## src/rtl/reg_scoreboard_pkg.sv

```systemverilog
// Shared CPU register-file constants and helpers used by the issue scoreboard.
package reg_scoreboard_pkg;

  localparam int REG_ADDR_W = 5;
  localparam int NUM_REGS   = 32;
  localparam int CNT_W      = 3;

  function automatic logic [NUM_REGS-1:0] reg_onehot(input logic [REG_ADDR_W-1:0] idx);
    reg_onehot = {{(NUM_REGS-1){1'b0}}, 1'b1} << idx;
  endfunction

endpackage

```

## src/rtl/reg_scoreboard.sv

```systemverilog
// Register scoreboard: tracks long-latency destination writes and stalls
// decode on RAW/WAW hazards or when too many long writes are in flight.
module reg_scoreboard
  import reg_scoreboard_pkg::*;
#(
  parameter int MAX_OUTSTANDING = 4
) (
  input  logic                  clk_i,
  input  logic                  rst_i,
  input  logic                  issue_valid_i,
  input  logic [REG_ADDR_W-1:0] issue_rs1_i,
  input  logic [REG_ADDR_W-1:0] issue_rs2_i,
  input  logic                  issue_use_rs1_i,
  input  logic                  issue_use_rs2_i,
  input  logic [REG_ADDR_W-1:0] issue_rd_i,
  input  logic                  issue_long_i,
  input  logic                  flush_i,
  input  logic                  wb_valid_i,
  input  logic [REG_ADDR_W-1:0] wb_rd_i,
  output logic                  stall_o,
  output logic [NUM_REGS-1:0]   pending_o,
  output logic [CNT_W-1:0]      outstanding_o,
  output logic                  err_o
);

  localparam logic [CNT_W:0]      MAX_CNT  = (CNT_W+1)'(MAX_OUTSTANDING);
  localparam logic [CNT_W-1:0]    CNT_TOP  = {CNT_W{1'b1}};
  localparam logic [CNT_W-1:0]    CNT_ZERO = {CNT_W{1'b0}};
  localparam logic [REG_ADDR_W-1:0] REG_X0 = {REG_ADDR_W{1'b0}};

  logic [NUM_REGS-1:0] pending_r;
  logic [CNT_W-1:0]    outstanding_r;
  logic                err_r;

  logic [NUM_REGS-1:0] eff_pend_s;
  logic [CNT_W:0]      cnt_less_wb_s;
  logic                raw_s;
  logic                waw_s;
  logic                full_s;
  logic                stall_s;
  logic                accept_s;
  logic                retire_s;
  logic                wb_bad_s;
  logic [NUM_REGS-1:0] pending_nxt_s;
  logic [CNT_W-1:0]    outstanding_nxt_s;
  logic                err_nxt_s;

  // Hazard detection; a same-cycle retire is masked out so it unblocks at once.
  always_comb begin
    eff_pend_s    = pending_r;
    cnt_less_wb_s = {1'b0, outstanding_r};
    raw_s         = 1'b0;
    waw_s         = 1'b0;
    full_s        = 1'b0;
    stall_s       = 1'b0;
    if (wb_valid_i) begin
      eff_pend_s    = pending_r & ~reg_onehot(wb_rd_i);
      cnt_less_wb_s = {1'b0, outstanding_r} - {{CNT_W{1'b0}}, 1'b1};
    end else begin
      eff_pend_s    = pending_r;
      cnt_less_wb_s = {1'b0, outstanding_r};
    end
    raw_s = (issue_use_rs1_i & eff_pend_s[issue_rs1_i]) |
            (issue_use_rs2_i & eff_pend_s[issue_rs2_i]);
    waw_s = issue_long_i & eff_pend_s[issue_rd_i];
    // x0 never occupies a slot, so it cannot be held back by the limit
    full_s = issue_long_i & (issue_rd_i != REG_X0) & (cnt_less_wb_s >= MAX_CNT);
    if (issue_valid_i && !flush_i) begin
      stall_s = raw_s | waw_s | full_s;
    end else begin
      stall_s = 1'b0;
    end
  end

  // Next-state: set wins over clear on the same register; count saturates.
  always_comb begin
    accept_s          = 1'b0;
    retire_s          = 1'b0;
    wb_bad_s          = 1'b0;
    pending_nxt_s     = pending_r;
    outstanding_nxt_s = outstanding_r;
    err_nxt_s         = err_r;
    accept_s = issue_valid_i & ~flush_i & ~stall_s & issue_long_i & (issue_rd_i != REG_X0);
    retire_s = wb_valid_i & pending_r[wb_rd_i];
    wb_bad_s = wb_valid_i & (~pending_r[wb_rd_i] | (wb_rd_i == REG_X0));
    if (retire_s) begin
      pending_nxt_s = pending_nxt_s & ~reg_onehot(wb_rd_i);
    end else begin
      pending_nxt_s = pending_r;
    end
    if (accept_s) begin
      pending_nxt_s = pending_nxt_s | reg_onehot(issue_rd_i);
    end else begin
      pending_nxt_s = pending_nxt_s;
    end
    pending_nxt_s[0] = 1'b0;
    case ({accept_s, retire_s})
      2'b10: begin
        if (outstanding_r != CNT_TOP) begin
          outstanding_nxt_s = outstanding_r + {{(CNT_W-1){1'b0}}, 1'b1};
        end else begin
          outstanding_nxt_s = outstanding_r;
        end
      end
      2'b01: begin
        if (outstanding_r != CNT_ZERO) begin
          outstanding_nxt_s = outstanding_r - {{(CNT_W-1){1'b0}}, 1'b1};
        end else begin
          outstanding_nxt_s = outstanding_r;
        end
      end
      default: outstanding_nxt_s = outstanding_r;
    endcase
    if (wb_bad_s) begin
      err_nxt_s = 1'b1;
    end else begin
      err_nxt_s = err_r;
    end
  end

  // State registers; reset discards every in-flight entry.
  always_ff @(posedge clk_i or posedge rst_i) begin
    if (rst_i) begin
      pending_r     <= {NUM_REGS{1'b0}};
      outstanding_r <= CNT_ZERO;
      err_r         <= 1'b0;
    end else begin
      pending_r     <= pending_nxt_s;
      outstanding_r <= outstanding_nxt_s;
      err_r         <= err_nxt_s;
    end
  end

  assign stall_o       = stall_s;
  assign pending_o     = pending_r;
  assign outstanding_o = outstanding_r;
  assign err_o         = err_r;

endmodule

```

## config.mk

```make
export PLATFORM = ihp-sg13g2
export DESIGN_NAME = reg_scoreboard
export DESIGN_NICKNAME = d
export VERILOG_FILES = /design/src/rtl/reg_scoreboard_pkg.sv /design/src/rtl/reg_scoreboard.sv
export SDC_FILE = /design/constraint.sdc
export NUM_CORES = 1
export LEC_CHECK = 0
export BUFFER_PORTS_ARGS = -buffer_cell sg13g2_buf_2
export CORE_ASPECT_RATIO = 1.25
export CORE_MARGIN = 25
export CORE_UTILIZATION = 53
export CTS_CLUSTER_DIAMETER = 30
export CTS_CLUSTER_SIZE = 7
export DETAILED_ROUTE_END_ITERATION = 7
export PLACE_DENSITY = 0.8
export SETUP_SLACK_MARGIN = 0.1
export SLEW_MARGIN = 20
export SYNTH_ARGS = -nofsm -noshare
export SYNTH_HDL_FRONTEND = slang
export SYNTH_SLANG_ARGS = --single-unit
```

## constraint.sdc

```tcl
create_clock -name clk_i -period 2.7 [get_ports clk_i]
set_input_delay 0.675 -clock clk_i [delete_from_list [all_inputs] [get_ports clk_i]]
set_output_delay 0.675 -clock clk_i [all_outputs]
set_load 0.02 [all_outputs]
```

==> results of run 1 <==
[sequential cells by signal, summed over array words and instances (netlist names)]
name	flops
outstanding_o	3
pending_o	31
err_o	1
[per-stage QoR]
step	util	setup TNS [ns]	setup slack [ns]	total power [mW]
after floorplan	-	0	0.0624	1.07
after global placement	0.668	-0.260	-0.238	1.22
after detailed placement	0.668	-0.448	-0.271	1.24
after CTS	0.721	-0.203	-0.102	1.53
after global routing	0.770	-1.62	-0.386	1.66
final	0.770	-1.35	-0.333	1.60
[layout make-up]
type / count / area (um^2) / area share
Tie cell: 1 / 7.26 / 0.000833
Timing Repair Buffer: 286 / 2790 / 0.321
Clock buffer: 9 / 131 / 0.0150
Sequential cell: 35 / 1710 / 0.197
Inverter: 17 / 92.5 / 0.0106
Multi-Input combinational cell: 371 / 3940 / 0.453
Clock inverter: 5 / 27.2 / 0.00312
[kinds of logic (layout without fill, tap and decap cells)]
kind of cell,after synthesis,count (layout),share of synthesized area
other cells,1,1,0.00116
buf+inv,61,317,0.110
simple gates,234,234,0.336
xor+xnor,5,5,0.0116
compound gates,108,108,0.177
flops,35,35,0.273
mux,24,24,0.0916
[cell usage in the layout (no fill, tap or decap), drive strengths merged]
| cell | n |
|---|---|
| nor2 | 20 |
| nand4 | 25 |
| mux2 | 17 |
| and3 | 9 |
| a21o | 5 |
| nand2 | 61 |
| mux4 | 7 |
| nand3 | 46 |
| a221oi | 19 |
| a21oi | 25 |
| nor4 | 8 |
| or2 | 5 |
| dfrbpq | 35 |
| xnor2 | 4 |
| nor2b | 23 |
| nand2b | 6 |
| inv | 22 |
| nor3 | 13 |
| and2 | 15 |
| tielo | 1 |
| xor2 | 1 |
| buf | 295 |
| o21ai | 54 |
| nand3b | 3 |
| a22oi | 5 |
[timing repair]
action,in CTS,in global routing
setup buffers,35,36
endpoints found under the setup margin,1,9
endpoints found under the hold margin,0,0
resized for setup,24,34
pin swaps,22,26
[per-layer routing]
layer / vias to the layer above / part of all wire / wire, um
Metal1: 2235 / - / -
Metal5: - / 0.017 / 379
Metal2: 2291 / 0.41 / 9240
Metal3: 671 / 0.37 / 8450
Metal4: 58 / 0.21 / 4700
[worst reg2reg max path, stage delays in order, from the launching register on]
cell and delay, ns:
dfrbpq_1 0.24, mux2_1 0.15, mux4_1 0.21, buf_1 0.08, buf_1 0.08, buf_1 0.08, buf_1 0.07, buf_1 0.06
buf_1 0.06, buf_1 0.07, buf_1 0.06, buf_1 0.07, buf_1 0.07, buf_2 0.08, buf_2 0.07, buf_2 0.07
buf_2 0.08, buf_1 0.07, buf_2 0.08, nand2_2 0.03, o21ai_1 0.05, a221oi_1 0.24, o21ai_1 0.14, a21oi_2 0.10
buf_1 0.10, and3_1 0.13, a221oi_1 0.04
[worst paths after layout]
kind / startpoint / end / cells past startpoint
worst max-delay path: wb_rd_i[0] / outstanding_o[1] / 28
worst min-delay path: err_o / err_o / 1
worst max register to register: pending_o[25] / outstanding_o[1] / 26
worst min register to register: err_o / err_o / 1
max in group asynchronous: rst_i / pending_o[29] / 4
min in group asynchronous: rst_i / pending_o[6] / 2
[power by group through the flow]
stage | clock network (mW) | logic [mW] | registers [mW]
6_report | 0.268 | 0.512 | 0.821
5_1_grt | 0.293 | 0.545 | 0.825
3_3_place_gp | 0 | 0.400 | 0.824
4_1_cts | 0.268 | 0.442 | 0.817
2_1_floorplan | 0 | 0.237 | 0.835
3_5_place_dp | 0 | 0.410 | 0.826
==> impl_results.html, run 1 <==
<table>
<tr><th>Metric</th><th>Value</th></tr>
<tr><th colspan="2">Placed design</th></tr>
<tr><td>HPWL after detailed placement</td><td>16.0 mm</td></tr>
<tr><td>Placement-stage cell area</td><td>7550 um^2</td></tr>
<tr><td>Routability cong.</td><td>0.638</td></tr>
<tr><td>Cells after DPL</td><td>639</td></tr>
<tr><td>Port Buf Inserts</td><td>63</td></tr>
<tr><th colspan="2">CTS</th></tr>
<tr><td>Post-CTS clock slew at the launch and capture registers of the worst setup and hold paths</td><td>0.05 ns</td></tr>
<tr><td>CTS Root Buffer Type</td><td>buf_4</td></tr>
<tr><td>Cts hold-fix bufs</td><td>0</td></tr>
<tr><td>Longest Clk Path Bufs</td><td>2</td></tr>
<tr><td>Inserted Clock Buffers</td><td>9</td></tr>
<tr><td>H-tree Lvls</td><td>3</td></tr>
<tr><td>Clk sink count</td><td>35</td></tr>
<tr><td>TritonCTS clock tree</td><td>done</td></tr>
<tr><td>Clock latency at the later pin of the worst-skew pair</td><td>0.24 ns</td></tr>
<tr><th colspan="2">STA</th></tr>
<tr><td>Pins over their fanout limit</td><td>0</td></tr>
<tr><td>Transition at the pin with the smallest max-transition slack</td><td>0.367 ns</td></tr>
<tr><td>Number of endpoints with negative hold slack in the final report</td><td>0</td></tr>
<tr><td>Hold Slack</td><td>0.288 ns</td></tr>
<tr><td>Setup violation total in the final timing report</td><td>5</td></tr>
<tr><td>Tightest slew margin relative to the limit</td><td>0.854</td></tr>
<tr><td>Fin crit share</td><td>1.12</td></tr>
<tr><td>Setup repair after global routing missed its margin</td><td>true</td></tr>
<tr><td>Max Clk Rate</td><td>0.330 GHz</td></tr>
<tr><td>Clock Skew</td><td>0.00977 ns</td></tr>
<tr><td>Setup slack after layout</td><td>-0.333 ns</td></tr>
<tr><td>Max-slew violation count</td><td>0</td></tr>
<tr><td>Minimum clock period</td><td>3.03 ns</td></tr>
<tr><th colspan="2">Yosys</th></tr>
<tr><td>Most used standard cells in the synthesized netlist</td><td>61 x nand2_1, 54 x o21ai_1, 46 x nand3_1, 35 x dfrbpq_1</td></tr>
<tr><td>Number of warnings reported in the yosys synthesis log</td><td>1</td></tr>
<tr><td>Average footprint of a synthesized cell</td><td>13.4 um^2</td></tr>
<tr><td>Synth area leader</td><td>dfrbpq_1</td></tr>
<tr><td>Top-area cell type share of the netlist area</td><td>0.273</td></tr>
<tr><td>Post-Synthesis Net Count</td><td>496</td></tr>
<tr><td>Seq cells post-synth</td><td>35</td></tr>
<tr><td>Portion of the post-synthesis area used by sequential elements</td><td>0.273</td></tr>
<tr><td>Cell count after synthesis</td><td>468</td></tr>
<tr><td>Ys flop type</td><td>dfrbpq_1</td></tr>
<tr><td>Netlist cell types</td><td>33</td></tr>
<tr><td>Most used standard cell by instance count after synthesis</td><td>nand2_1</td></tr>
<tr><td>Synthesized area</td><td>6280 um^2</td></tr>
<tr><td>Top post-synthesis cells by area</td><td>dfrbpq_1 27%, o21ai_1 7.8%, nand2_1 7.1%</td></tr>
<tr><th colspan="2">Routing</th></tr>
<tr><td>Initial DRC Count</td><td>883</td></tr>
<tr><td>Number of remaining DRC errors</td><td>0</td></tr>
<tr><td>Drt pass-1 iters</td><td>5</td></tr>
<tr><td>Wire length per cell</td><td>31.4 um</td></tr>
<tr><td>Vias/cell</td><td>7.26</td></tr>
<tr><td>Total length of routed wires</td><td>22.8 mm</td></tr>
<tr><td>Antenna Violating Nets Remaining</td><td>0</td></tr>
<tr><td>Via Count</td><td>5255</td></tr>
<tr><th colspan="2">Critical path</th></tr>
<tr><td>Critical Path RT</td><td>2.81 ns</td></tr>
<tr><td>Worst path bufs/invs</td><td>19</td></tr>
<tr><td>Delay-heaviest family, CP</td><td>buffers and inverters</td></tr>
<tr><td>Startpoint type of the worst setup path</td><td>primary input</td></tr>
<tr><td>Slowest-stage cell, CP</td><td>a221oi_1</td></tr>
<tr><td>Data arrival time of the critical path</td><td>3.14 ns</td></tr>
<tr><td>Register-to-register setup slack</td><td>-0.02 ns</td></tr>
<tr><td>Delay contributed by the slowest stage of the critical path</td><td>0.24 ns</td></tr>
<tr><td>Cell seen most often among critical-path stages</td><td>buf_1</td></tr>
<tr><td>Nature of the critical path endpoint</td><td>register</td></tr>
<tr><td>Type of the worst setup path</td><td>in -&gt; reg</td></tr>
<tr><td>Worst Path Max Fanout</td><td>4</td></tr>
<tr><th colspan="2">Pwr</th></tr>
<tr><td>Power density over cell area</td><td>184 nW/um^2</td></tr>
<tr><td>Share of total power in the clock network</td><td>0.167</td></tr>
<tr><td>Net Sw Frac</td><td>0.294</td></tr>
<tr><td>Sequential power share</td><td>0.513</td></tr>
<tr><td>Leakage power total</td><td>233 nW</td></tr>
<tr><td>Switching power total</td><td>0.471 mW</td></tr>
<tr><td>Proportion of power drawn by combinational gates</td><td>0.320</td></tr>
<tr><td>Internal Power</td><td>1.13 mW</td></tr>
<tr><td>Worst IR Drop VDD</td><td>3970 uV</td></tr>
<tr><th colspan="2">Global route</th></tr>
<tr><td>Largest net degree at the start of global routing</td><td>9</td></tr>
<tr><td>Global routing Metal2 resource utilization</td><td>0.286</td></tr>
<tr><td>Metal3 usage in global routing</td><td>0.153</td></tr>
<tr><td>First-pass GRT wire length</td><td>31.1 mm</td></tr>
<tr><td>Remaining global-route overflow</td><td>0</td></tr>
<tr><td>Via count of the first global-routing pass</td><td>4421</td></tr>
<tr><td>Antenna violations before repair</td><td>0</td></tr>
<tr><td>Gr usage total</td><td>0.112</td></tr>
<tr><td>Top Usage Layer GRT</td><td>Metal2</td></tr>
<tr><td>GR Layer Usage Metal4</td><td>0.0292</td></tr>
<tr><th colspan="2">Status</th></tr>
<tr><td>Violated checks</td><td>negative setup slack</td></tr>
<tr><td>Result of the run</td><td>finished with violations</td></tr>
<tr><th colspan="2">Floorplanning</th></tr>
<tr><td>Number of top-level design ports</td><td>65</td></tr>
<tr><td>Tap cell count</td><td>0</td></tr>
<tr><td>Die extent in y</td><td>172 um</td></tr>
<tr><td>Placement row count</td><td>31</td></tr>
<tr><td>Die ar.</td><td>25300 um^2</td></tr>
<tr><td>Horizontal extent of the die</td><td>147 um</td></tr>
<tr><td>CORE AREA</td><td>11300 um^2</td></tr>
<tr><td>Initial standard-cell utilization of the core</td><td>0.555</td></tr>
<tr><th colspan="2">Cells and area</th></tr>
<tr><td>Cell Count, Final, Fillers Out</td><td>724</td></tr>
<tr><td>Number of nets in the layout</td><td>749</td></tr>
<tr><td>Number of antenna diodes</td><td>0</td></tr>
<tr><td>Area growth, synth to finish</td><td>38.7%</td></tr>
<tr><td>Share of final-layout standard cells stronger than drive strength 1</td><td>0.199</td></tr>
<tr><td>Final-layout fill cell count</td><td>478</td></tr>
<tr><td>Post-route cell area</td><td>8710 um^2</td></tr>
<tr><th colspan="2">Worst hold path</th></tr>
<tr><td>Kind of path behind the tightest hold check</td><td>reg -&gt; reg</td></tr>
<tr><th colspan="2">Run</th></tr>
<tr><td>Max-cap violations</td><td>0</td></tr>
</table>
(Power assumes the default switching activity.)
==> run 2, diff against run 1 <==
--- a/config.mk
+++ b/config.mk
@@ -18,3 +18,4 @@
 export SYNTH_ARGS = -nofsm -noshare
 export SYNTH_HDL_FRONTEND = slang
 export SYNTH_SLANG_ARGS = --single-unit
+export TNS_END_PERCENT = 20
==> run 2 against run 1 <==
The run still ends with negative setup slack unresolved. First-iteration DRC count shrank 13%. Register-to-register slack better by 0.05 ns. Sequential power barely moved. Design area fell by 5.3%. Maximum frequency is 1.5% higher. Non-clock buffer count decreased by 33.
==> impl_results.html, run 2 (synthesis results as in run 1) <==
<table>
<tr><th>Metric</th><th>Value</th></tr>
<tr><th colspan="2">Floorplanning</th></tr>
<tr><td>Horizontal extent of the die</td><td>147 um</td></tr>
<tr><td>Number of top-level design ports</td><td>65</td></tr>
<tr><td>Die ar.</td><td>25300 um^2</td></tr>
<tr><td>CORE AREA</td><td>11300 um^2</td></tr>
<tr><td>Placement row count</td><td>31</td></tr>
<tr><td>Initial standard-cell utilization of the core</td><td>0.555</td></tr>
<tr><td>Die extent in y</td><td>172 um</td></tr>
<tr><td>Tap cell count</td><td>0</td></tr>
<tr><th colspan="2">Pwr</th></tr>
<tr><td>Sum of internal, switching and leakage power</td><td>1.56 mW</td></tr>
<tr><td>Leakage power total</td><td>244 nW</td></tr>
<tr><td>Power density over cell area</td><td>189 nW/um^2</td></tr>
<tr><td>Worst IR Drop VDD</td><td>2070 uV</td></tr>
<tr><th colspan="2">Cells and area</th></tr>
<tr><td>Share of final-layout standard cells stronger than drive strength 1</td><td>0.194</td></tr>
<tr><td>Number of nets in the layout</td><td>716</td></tr>
<tr><td>Leading cell type in the layout, fill and taps excluded</td><td>buf_1</td></tr>
<tr><td>Cell Count, Final, Fillers Out</td><td>691</td></tr>
<tr><td>Number of antenna diodes</td><td>0</td></tr>
<tr><td>Post-route cell area</td><td>8250 um^2</td></tr>
<tr><td>Most frequent cells in the layout</td><td>145 x buf_1, 83 x buf_2, 59 x nand2_1</td></tr>
<tr><td>Core Util, Final</td><td>0.730</td></tr>
<tr><td>Flip-flop count of the largest register, all copies and words added</td><td>31</td></tr>
<tr><td>Area growth, synth to finish</td><td>31.4%</td></tr>
<tr><th colspan="2">Worst hold path</th></tr>
<tr><td>Kind of path behind the tightest hold check</td><td>reg -&gt; reg</td></tr>
<tr><td>Worst Hold Depth</td><td>1</td></tr>
<tr><td>Hold path start</td><td>err_o</td></tr>
<tr><td>End of the worst hold path</td><td>err_o</td></tr>
<tr><th colspan="2">CTS</th></tr>
<tr><td>TritonCTS clock tree</td><td>done</td></tr>
<tr><td>Clock latency at the later pin of the worst-skew pair</td><td>0.24 ns</td></tr>
<tr><td>Clk sink count</td><td>35</td></tr>
<tr><td>Longest Clk Path Bufs</td><td>2</td></tr>
<tr><td>CTS Root Buffer Type</td><td>buf_4</td></tr>
<tr><td>Inserted Clock Buffers</td><td>9</td></tr>
<tr><td>Post-CTS clock slew at the launch and capture registers of the worst setup and hold paths</td><td>0.05 ns</td></tr>
<tr><td>H-tree Lvls</td><td>3</td></tr>
<tr><th colspan="2">STA</th></tr>
<tr><td>Minimum clock period</td><td>2.99 ns</td></tr>
<tr><td>Max Clk Rate</td><td>0.335 GHz</td></tr>
<tr><td>Hold Slack</td><td>0.288 ns</td></tr>
<tr><td>Max-slew violation count</td><td>0</td></tr>
<tr><td>Clock Skew</td><td>0.00969 ns</td></tr>
<tr><td>Setup violation total in the final timing report</td><td>4</td></tr>
<tr><td>Transition at the pin with the smallest max-transition slack</td><td>0.375 ns</td></tr>
<tr><td>Setup slack after layout</td><td>-0.288 ns</td></tr>
<tr><td>Pins over their fanout limit</td><td>0</td></tr>
<tr><td>Setup repair after global routing missed its margin</td><td>true</td></tr>
<tr><td>Tightest slew margin relative to the limit</td><td>0.850</td></tr>
<tr><td>Fin crit share</td><td>1.11</td></tr>
<tr><td>Number of endpoints with negative hold slack in the final report</td><td>0</td></tr>
<tr><th colspan="2">Critical path</th></tr>
<tr><td>Reg2reg path depth</td><td>26</td></tr>
<tr><td>Worst Path Max Fanout</td><td>6</td></tr>
<tr><td>Type of the worst setup path</td><td>in -&gt; reg</td></tr>
<tr><td>Startpoint type of the worst setup path</td><td>primary input</td></tr>
<tr><td>Critical Path RT</td><td>2.81 ns</td></tr>
<tr><td>Nature of the critical path endpoint</td><td>register</td></tr>
<tr><td>Reg-to-reg endpoint</td><td>outstanding_o[1]</td></tr>
<tr><td>Startpoint of the lowest-slack register-to-register path</td><td>pending_o[25]</td></tr>
<tr><td>Data arrival time of the critical path</td><td>3.10 ns</td></tr>
<tr><td>Register-to-register setup slack</td><td>0.03 ns</td></tr>
<tr><th colspan="2">Placed design</th></tr>
<tr><td>Placement-stage cell area</td><td>7550 um^2</td></tr>
<tr><td>Routability cong.</td><td>0.638</td></tr>
<tr><td>Cells after DPL</td><td>639</td></tr>
<tr><td>Port Buf Inserts</td><td>63</td></tr>
<tr><td>HPWL after detailed placement</td><td>16.0 mm</td></tr>
<tr><th colspan="2">Routing</th></tr>
<tr><td>Total routed wire length on the Metal2 layer</td><td>9.16 mm</td></tr>
<tr><td>Initial DRC Count</td><td>770</td></tr>
<tr><td>Antenna Violating Nets Remaining</td><td>0</td></tr>
<tr><td>Metal3 wire length</td><td>7.94 mm</td></tr>
<tr><td>Wire length per cell</td><td>30.1 um</td></tr>
<tr><td>Total length of routed wires</td><td>20.8 mm</td></tr>
<tr><td>Sum of Metal4 wire segment lengths after detailed routing</td><td>3.52 mm</td></tr>
<tr><td>Drt pass-1 iters</td><td>5</td></tr>
<tr><td>Via Count</td><td>4873</td></tr>
<tr><td>Number of remaining DRC errors</td><td>0</td></tr>
<tr><td>Vias/cell</td><td>7.05</td></tr>
<tr><th colspan="2">Global route</th></tr>
<tr><td>Largest net degree at the start of global routing</td><td>9</td></tr>
<tr><td>First-pass GRT wire length</td><td>31.1 mm</td></tr>
<tr><td>Via count of the first global-routing pass</td><td>4421</td></tr>
<tr><td>Remaining global-route overflow</td><td>0</td></tr>
<tr><td>Gr usage total</td><td>0.112</td></tr>
<tr><td>Antenna violations before repair</td><td>0</td></tr>
<tr><th colspan="2">Status</th></tr>
<tr><td>Violated checks</td><td>negative setup slack</td></tr>
<tr><td>Result of the run</td><td>finished with violations</td></tr>
<tr><th colspan="2">Run</th></tr>
<tr><td>Max-cap violations</td><td>0</td></tr>
</table>
run 2: cell count changes in the layout (fill, tap and decap cells not counted), moves of 2 or more:
| cell | change |
|---|---|
| buf_1 | -28 |
| nand2_1 | +2 |
| a21oi_2 | -2 |
| a21oi_1 | +2 |
| buf_2 | +2 |
| buf_8 | -3 |
| buf_16 | -4 |
| nand2_2 | -2 |
run 2: per-layer routing:
metal	GRT usage	vias up	share of wire
Metal5	0	-	0.0096
Metal4	0.0292	40	0.17
Metal3	0.153	502	0.38
Metal2	0.286	2155	0.44
Metal1	-	2176	-
run 2: where the power goes:
group | switching [mW] | internal, mW | total (mW)
Sequential | 0.0543 | 0.766 | 0.820
Combinational | 0.259 | 0.212 | 0.471
Clock | 0.138 | 0.128 | 0.266
Total | 0.452 | 1.11 | 1.56
run 2: worst max-delay path by stage:
stage | end | from | slack [ns] | cells past startpoint
after floorplan | stall_o | wb_valid_i | 0.06 | 12
after global placement | stall_o | wb_rd_i[0] | -0.24 | 13
after detailed placement | stall_o | wb_rd_i[0] | -0.27 | 13
after CTS | stall_o | wb_rd_i[0] | -0.10 | 12
after global routing | outstanding_o[1] | wb_rd_i[0] | -0.39 | 28
final | outstanding_o[1] | wb_rd_i[0] | -0.29 | 28
run 2: what timing repair did:
action,CTS,global route
pin swaps,22,10
resized for setup,24,14
setup endpoints to repair,1,9
setup buffers,35,3
cloned,0,0
hold buffers,0,0
run 2: layout make-up:
type	instances	area [um^2]
fillers	547	3060
multi-input cells	371	3920
repair buffers	253	2360
flip-flops and latches	35	1710
inverters	17	92.5
clock buffers	9	131
tie cells	1	7.26
clock inverters	5	27.2
run 2: worst max-delay path, stage by stage:
cell      delay (ns)
buf_16          0.06
buf_16          0.06
mux2_1          0.15
mux4_1          0.21
buf_1           0.08
buf_1           0.08
buf_1           0.08
buf_1           0.07
buf_1           0.06
buf_1           0.06
buf_1           0.06
buf_1           0.06
buf_1           0.07
buf_1           0.07
buf_2           0.08
buf_2           0.07
buf_2           0.07
buf_2           0.07
buf_1           0.07
buf_2           0.08
nand2_2         0.03
o21ai_1         0.05
a221oi_1        0.24
o21ai_1         0.14
a21oi_2         0.10
buf_1           0.09
and3_1          0.13
a221oi_1        0.04
run 2: metrics by stage:
stage          setup TNS (ns)  worst slack [ns]
3_3_place_gp           -0.260            -0.238
2_1_floorplan               0            0.0624
4_1_cts                -0.203            -0.102
5_1_grt                 -1.33            -0.386
6_report                -1.01            -0.288
3_5_place_dp           -0.448            -0.271
==> run 3, diff against run 2 <==
--- a/config.mk
+++ b/config.mk
@@ -5,6 +5,7 @@
 export SDC_FILE = /design/constraint.sdc
 export NUM_CORES = 1
 export LEC_CHECK = 0
+export ABC_AREA = 1
 export BUFFER_PORTS_ARGS = -buffer_cell sg13g2_buf_2
 export CORE_ASPECT_RATIO = 1.25
 export CORE_MARGIN = 25
==> run 3 against run 2 <==
The flow still finishes with violations (negative setup slack). Clock skew barely moved. Non-clock buffer count fell by 54. Via count fell by 3.2%. Register-to-register slack improved by 0.56 ns. Critical endpoint is now stall_o. Largest cell class unchanged. Largest power group unchanged.
==> impl_results.html, run 3 <==
<table>
<tr><th>Metric</th><th>Value</th></tr>
<tr><th colspan="2">CTS</th></tr>
<tr><td>CTS Root Buffer Type</td><td>buf_4</td></tr>
<tr><td>Clk sink count</td><td>35</td></tr>
<tr><td>Cts hold-fix bufs</td><td>0</td></tr>
<tr><td>Post-CTS clock slew at the launch and capture registers of the worst setup and hold paths</td><td>0.04 ns</td></tr>
<tr><td>TritonCTS clock tree</td><td>done</td></tr>
<tr><td>Longest Clk Path Bufs</td><td>2</td></tr>
<tr><td>Inserted Clock Buffers</td><td>9</td></tr>
<tr><td>Clock latency at the later pin of the worst-skew pair</td><td>0.23 ns</td></tr>
<tr><td>H-tree Lvls</td><td>3</td></tr>
<tr><th colspan="2">STA</th></tr>
<tr><td>Number of endpoints with negative hold slack in the final report</td><td>0</td></tr>
<tr><td>Setup violation total in the final timing report</td><td>1</td></tr>
<tr><td>Tightest slew margin relative to the limit</td><td>0.899</td></tr>
<tr><td>Setup repair after global routing missed its margin</td><td>true</td></tr>
<tr><td>Minimum clock period</td><td>2.72 ns</td></tr>
<tr><td>Transition at the pin with the smallest max-transition slack</td><td>0.253 ns</td></tr>
<tr><td>Hold Slack</td><td>0.299 ns</td></tr>
<tr><td>Clock Skew</td><td>0.00949 ns</td></tr>
<tr><td>Max Clk Rate</td><td>0.367 GHz</td></tr>
<tr><td>Fin crit share</td><td>1.01</td></tr>
<tr><td>Pins over their fanout limit</td><td>0</td></tr>
<tr><td>Setup slack after layout</td><td>-0.0236 ns</td></tr>
<tr><td>Max-slew violation count</td><td>0</td></tr>
<tr><th colspan="2">Floorplanning</th></tr>
<tr><td>Placement row count</td><td>30</td></tr>
<tr><td>Die extent in y</td><td>168 um</td></tr>
<tr><td>Initial standard-cell utilization of the core</td><td>0.556</td></tr>
<tr><td>Horizontal extent of the die</td><td>144 um</td></tr>
<tr><td>Die ar.</td><td>24200 um^2</td></tr>
<tr><td>Tap cell count</td><td>0</td></tr>
<tr><td>Number of top-level design ports</td><td>65</td></tr>
<tr><td>CORE AREA</td><td>10600 um^2</td></tr>
<tr><th colspan="2">Global route</th></tr>
<tr><td>Via count of the first global-routing pass</td><td>4016</td></tr>
<tr><td>Gr usage total</td><td>0.105</td></tr>
<tr><td>Antenna violations before repair</td><td>0</td></tr>
<tr><td>Remaining global-route overflow</td><td>0</td></tr>
<tr><td>Largest net degree at the start of global routing</td><td>9</td></tr>
<tr><td>First-pass GRT wire length</td><td>28.9 mm</td></tr>
<tr><th colspan="2">Critical path</th></tr>
<tr><td>Number of gates on the worst path with buffers counted</td><td>19</td></tr>
<tr><td>Worst Path Max Fanout</td><td>5</td></tr>
<tr><td>Delay-heaviest family, CP</td><td>simple AND/OR/NAND/NOR gates</td></tr>
<tr><td>Reg2reg path depth</td><td>27</td></tr>
<tr><td>Critical Path RT</td><td>2.03 ns</td></tr>
<tr><td>Nature of the critical path endpoint</td><td>output port</td></tr>
<tr><td>Slowest-stage cell, CP</td><td>nor2_2</td></tr>
<tr><td>Ordered cell list for the critical path</td><td>buf_16, nor2_2, inv_1, buf_1, nor2b_1, nor2_1, nand2_1, nand3_1, nand2_1, nand2_2, nand2_1, nand2_1, nand2_1, nand2_1, nand2_1, a21oi_2, nor2_2, a21oi_2, buf_8</td></tr>
<tr><td>Setup crit start</td><td>wb_rd_i[1]</td></tr>
<tr><td>Delay contributed by the slowest stage of the critical path</td><td>0.11 ns</td></tr>
<tr><td>Worst path bufs/invs</td><td>4</td></tr>
<tr><td>Startpoint type of the worst setup path</td><td>primary input</td></tr>
<tr><td>Data arrival time of the critical path</td><td>2.05 ns</td></tr>
<tr><td>Startpoint of the lowest-slack register-to-register path</td><td>pending_o[1]</td></tr>
<tr><td>Type of the worst setup path</td><td>in -&gt; out</td></tr>
<tr><td>Cell seen most often among critical-path stages</td><td>nand2_1</td></tr>
<tr><th colspan="2">Status</th></tr>
<tr><td>Violated checks</td><td>negative setup slack</td></tr>
<tr><td>Result of the run</td><td>finished with violations</td></tr>
<tr><th colspan="2">Cells and area</th></tr>
<tr><td>Flip-flop count of the largest register, all copies and words added</td><td>31</td></tr>
<tr><td>Number of nets in the layout</td><td>731</td></tr>
<tr><td>Leading cell type in the layout, fill and taps excluded</td><td>buf_1</td></tr>
<tr><td>Cell Count, Final, Fillers Out</td><td>706</td></tr>
<tr><td>Share of final-layout standard cells stronger than drive strength 1</td><td>0.212</td></tr>
<tr><td>Number of antenna diodes</td><td>0</td></tr>
<tr><td>Most frequent cells in the layout</td><td>121 x buf_1, 93 x nand2_1, 78 x nand3_1</td></tr>
<tr><td>Area growth, synth to finish</td><td>30.7%</td></tr>
<tr><th colspan="2">Placed design</th></tr>
<tr><td>HPWL after detailed placement</td><td>14.4 mm</td></tr>
<tr><td>Routability cong.</td><td>0.522</td></tr>
<tr><td>Cells after DPL</td><td>644</td></tr>
<tr><td>Dpl ws</td><td>-0.0592 ns</td></tr>
<tr><td>Port Buf Inserts</td><td>63</td></tr>
<tr><th colspan="2">Pwr</th></tr>
<tr><td>Power density over cell area</td><td>221 nW/um^2</td></tr>
<tr><td>Worst IR Drop VDD</td><td>3850 uV</td></tr>
<tr><td>Leakage power total</td><td>230 nW</td></tr>
<tr><td>Sum of internal, switching and leakage power</td><td>1.70 mW</td></tr>
<tr><th colspan="2">Yosys</th></tr>
<tr><td>Netlist cell types</td><td>31</td></tr>
<tr><td>Ys flop type</td><td>dfrbpq_1</td></tr>
<tr><td>Most used standard cell by instance count after synthesis</td><td>nand2_1</td></tr>
<tr><td>Cell count after synthesis</td><td>521</td></tr>
<tr><td>Most used standard cells in the synthesized netlist</td><td>106 x nand2_1, 78 x nand3_1, 54 x inv_1, 45 x a21oi_1, 41 x o21ai_1</td></tr>
<tr><td>Top post-synthesis cells by area</td><td>dfrbpq_1 29%, nand2_1 13%, nand3_1 12%</td></tr>
<tr><td>Average footprint of a synthesized cell</td><td>11.3 um^2</td></tr>
<tr><td>Top-area cell type share of the netlist area</td><td>0.291</td></tr>
<tr><td>Number of warnings reported in the yosys synthesis log</td><td>1</td></tr>
<tr><td>Synth area leader</td><td>dfrbpq_1</td></tr>
<tr><td>Post-Synthesis Net Count</td><td>549</td></tr>
<tr><td>Synthesized area</td><td>5900 um^2</td></tr>
<tr><td>Seq cells post-synth</td><td>35</td></tr>
<tr><td>Portion of the post-synthesis area used by sequential elements</td><td>0.291</td></tr>
<tr><th colspan="2">Routing</th></tr>
<tr><td>Wire length per cell</td><td>28.2 um</td></tr>
<tr><td>Number of remaining DRC errors</td><td>0</td></tr>
<tr><td>Sum of Metal4 wire segment lengths after detailed routing</td><td>3.20 mm</td></tr>
<tr><td>Drt pass-1 iters</td><td>5</td></tr>
<tr><td>Vias/cell</td><td>6.68</td></tr>
<tr><td>Total routed wire length on the Metal2 layer</td><td>9.31 mm</td></tr>
<tr><td>Antenna Violating Nets Remaining</td><td>0</td></tr>
<tr><td>Metal3 wire length</td><td>7.26 mm</td></tr>
<tr><td>Via Count</td><td>4717</td></tr>
<tr><td>Total length of routed wires</td><td>19.9 mm</td></tr>
<tr><td>Initial DRC Count</td><td>514</td></tr>
<tr><th colspan="2">Run</th></tr>
<tr><td>Max-cap violations</td><td>0</td></tr>
<tr><th colspan="2">Worst hold path</th></tr>
<tr><td>Worst Hold Depth</td><td>1</td></tr>
<tr><td>Hold path start</td><td>err_o</td></tr>
<tr><td>Kind of path behind the tightest hold check</td><td>reg -&gt; reg</td></tr>
</table>
run 3: changes by cell type in the layout (fill, tap and decap cells not counted), sizes merged, moves of 12 or more:
cell,before,now
nand2,61,118
buf,262,208
inv,22,63
nand3,46,78
nor2,20,46
a21oi,25,45
nand4,25,6
a221oi,19,1
mux2,17,0
o21ai,54,41
and2,15,3
run 3: path summary, 6_finish.rpt:
kind | slack [ns] | to
max | -0.02 | stall_o
min | 0.30 | err_o
max reg2reg | 0.59 | pending_o[1]
min reg2reg | 0.30 | err_o
max in group asynchronous | 1.38 | pending_o[23]
min in group asynchronous | 0.79 | outstanding_o[1]
run 3: kinds of logic (layout without fill, tap and decap cells):
logic type | after synthesis | after routing | synth area share
flops | 35 | 35 | 0.291
compound gates | 100 | 100 | 0.160
xor+xnor | 4 | 4 | 0.00984
other cells | 1 | 1 | 0.00123
simple gates | 295 | 295 | 0.420
buf+inv | 86 | 271 | 0.119
run 3: routing by layer:
| metal | part of all wire | track usage |
|---|---|---|
| Metal2 | 0.47 | 0.288 |
| Metal3 | 0.37 | 0.134 |
| Metal4 | 0.16 | 0.0191 |
| Metal5 | 0.0056 | 0 |
run 3: through the flow:
step / area [um^2] / setup TNS, ns / utilization
global route: 7710 / -0.322 / 0.726
detailed placement: 6800 / -0.0592 / 0.641
finish: 7710 / -0.0236 / 0.726
CTS: 7560 / 0 / 0.713
floorplan: 5900 / 0 / -
global placement: 6800 / -0.0455 / 0.641
run 3: area by class of cell:
type | count | area, um^2
Clock buffer | 9 | 131
Clock inverter | 5 | 27.2
Fill cell | 520 | 2900
Inverter | 58 | 361
Multi-Input combinational cell | 399 | 3660
Sequential cell | 35 | 1710
Tie cell | 1 | 7.26
Timing Repair Buffer | 199 | 1810
run 3: worst reg2reg max path, stage by stage, from the launching register on:
cell      delay, ns
dfrbpq_1       0.24
nand2_2        0.09
buf_2          0.09
buf_1          0.06
buf_1          0.06
buf_1          0.06
buf_1          0.06
buf_1          0.06
buf_1          0.07
buf_1          0.06
buf_1          0.06
buf_1          0.06
buf_1          0.06
buf_1          0.06
buf_1          0.06
buf_1          0.07
buf_1          0.06
buf_1          0.06
buf_1          0.06
buf_1          0.06
buf_1          0.06
buf_1          0.06
buf_1          0.06
buf_1          0.06
buf_1          0.06
buf_1          0.07
buf_2          0.07
o21ai_1        0.04
run 3: what timing repair did:
item                                    CTS  global route
resized for setup                        58             5
setup buffers                            31            17
pin swaps                                22             6
endpoints found under the setup margin    1             2
run 3: power breakdown:
group | switching, mW | internal (mW)
clock | 0.135 | 0.128
sequential | 0.0569 | 0.807
combinational | 0.356 | 0.220
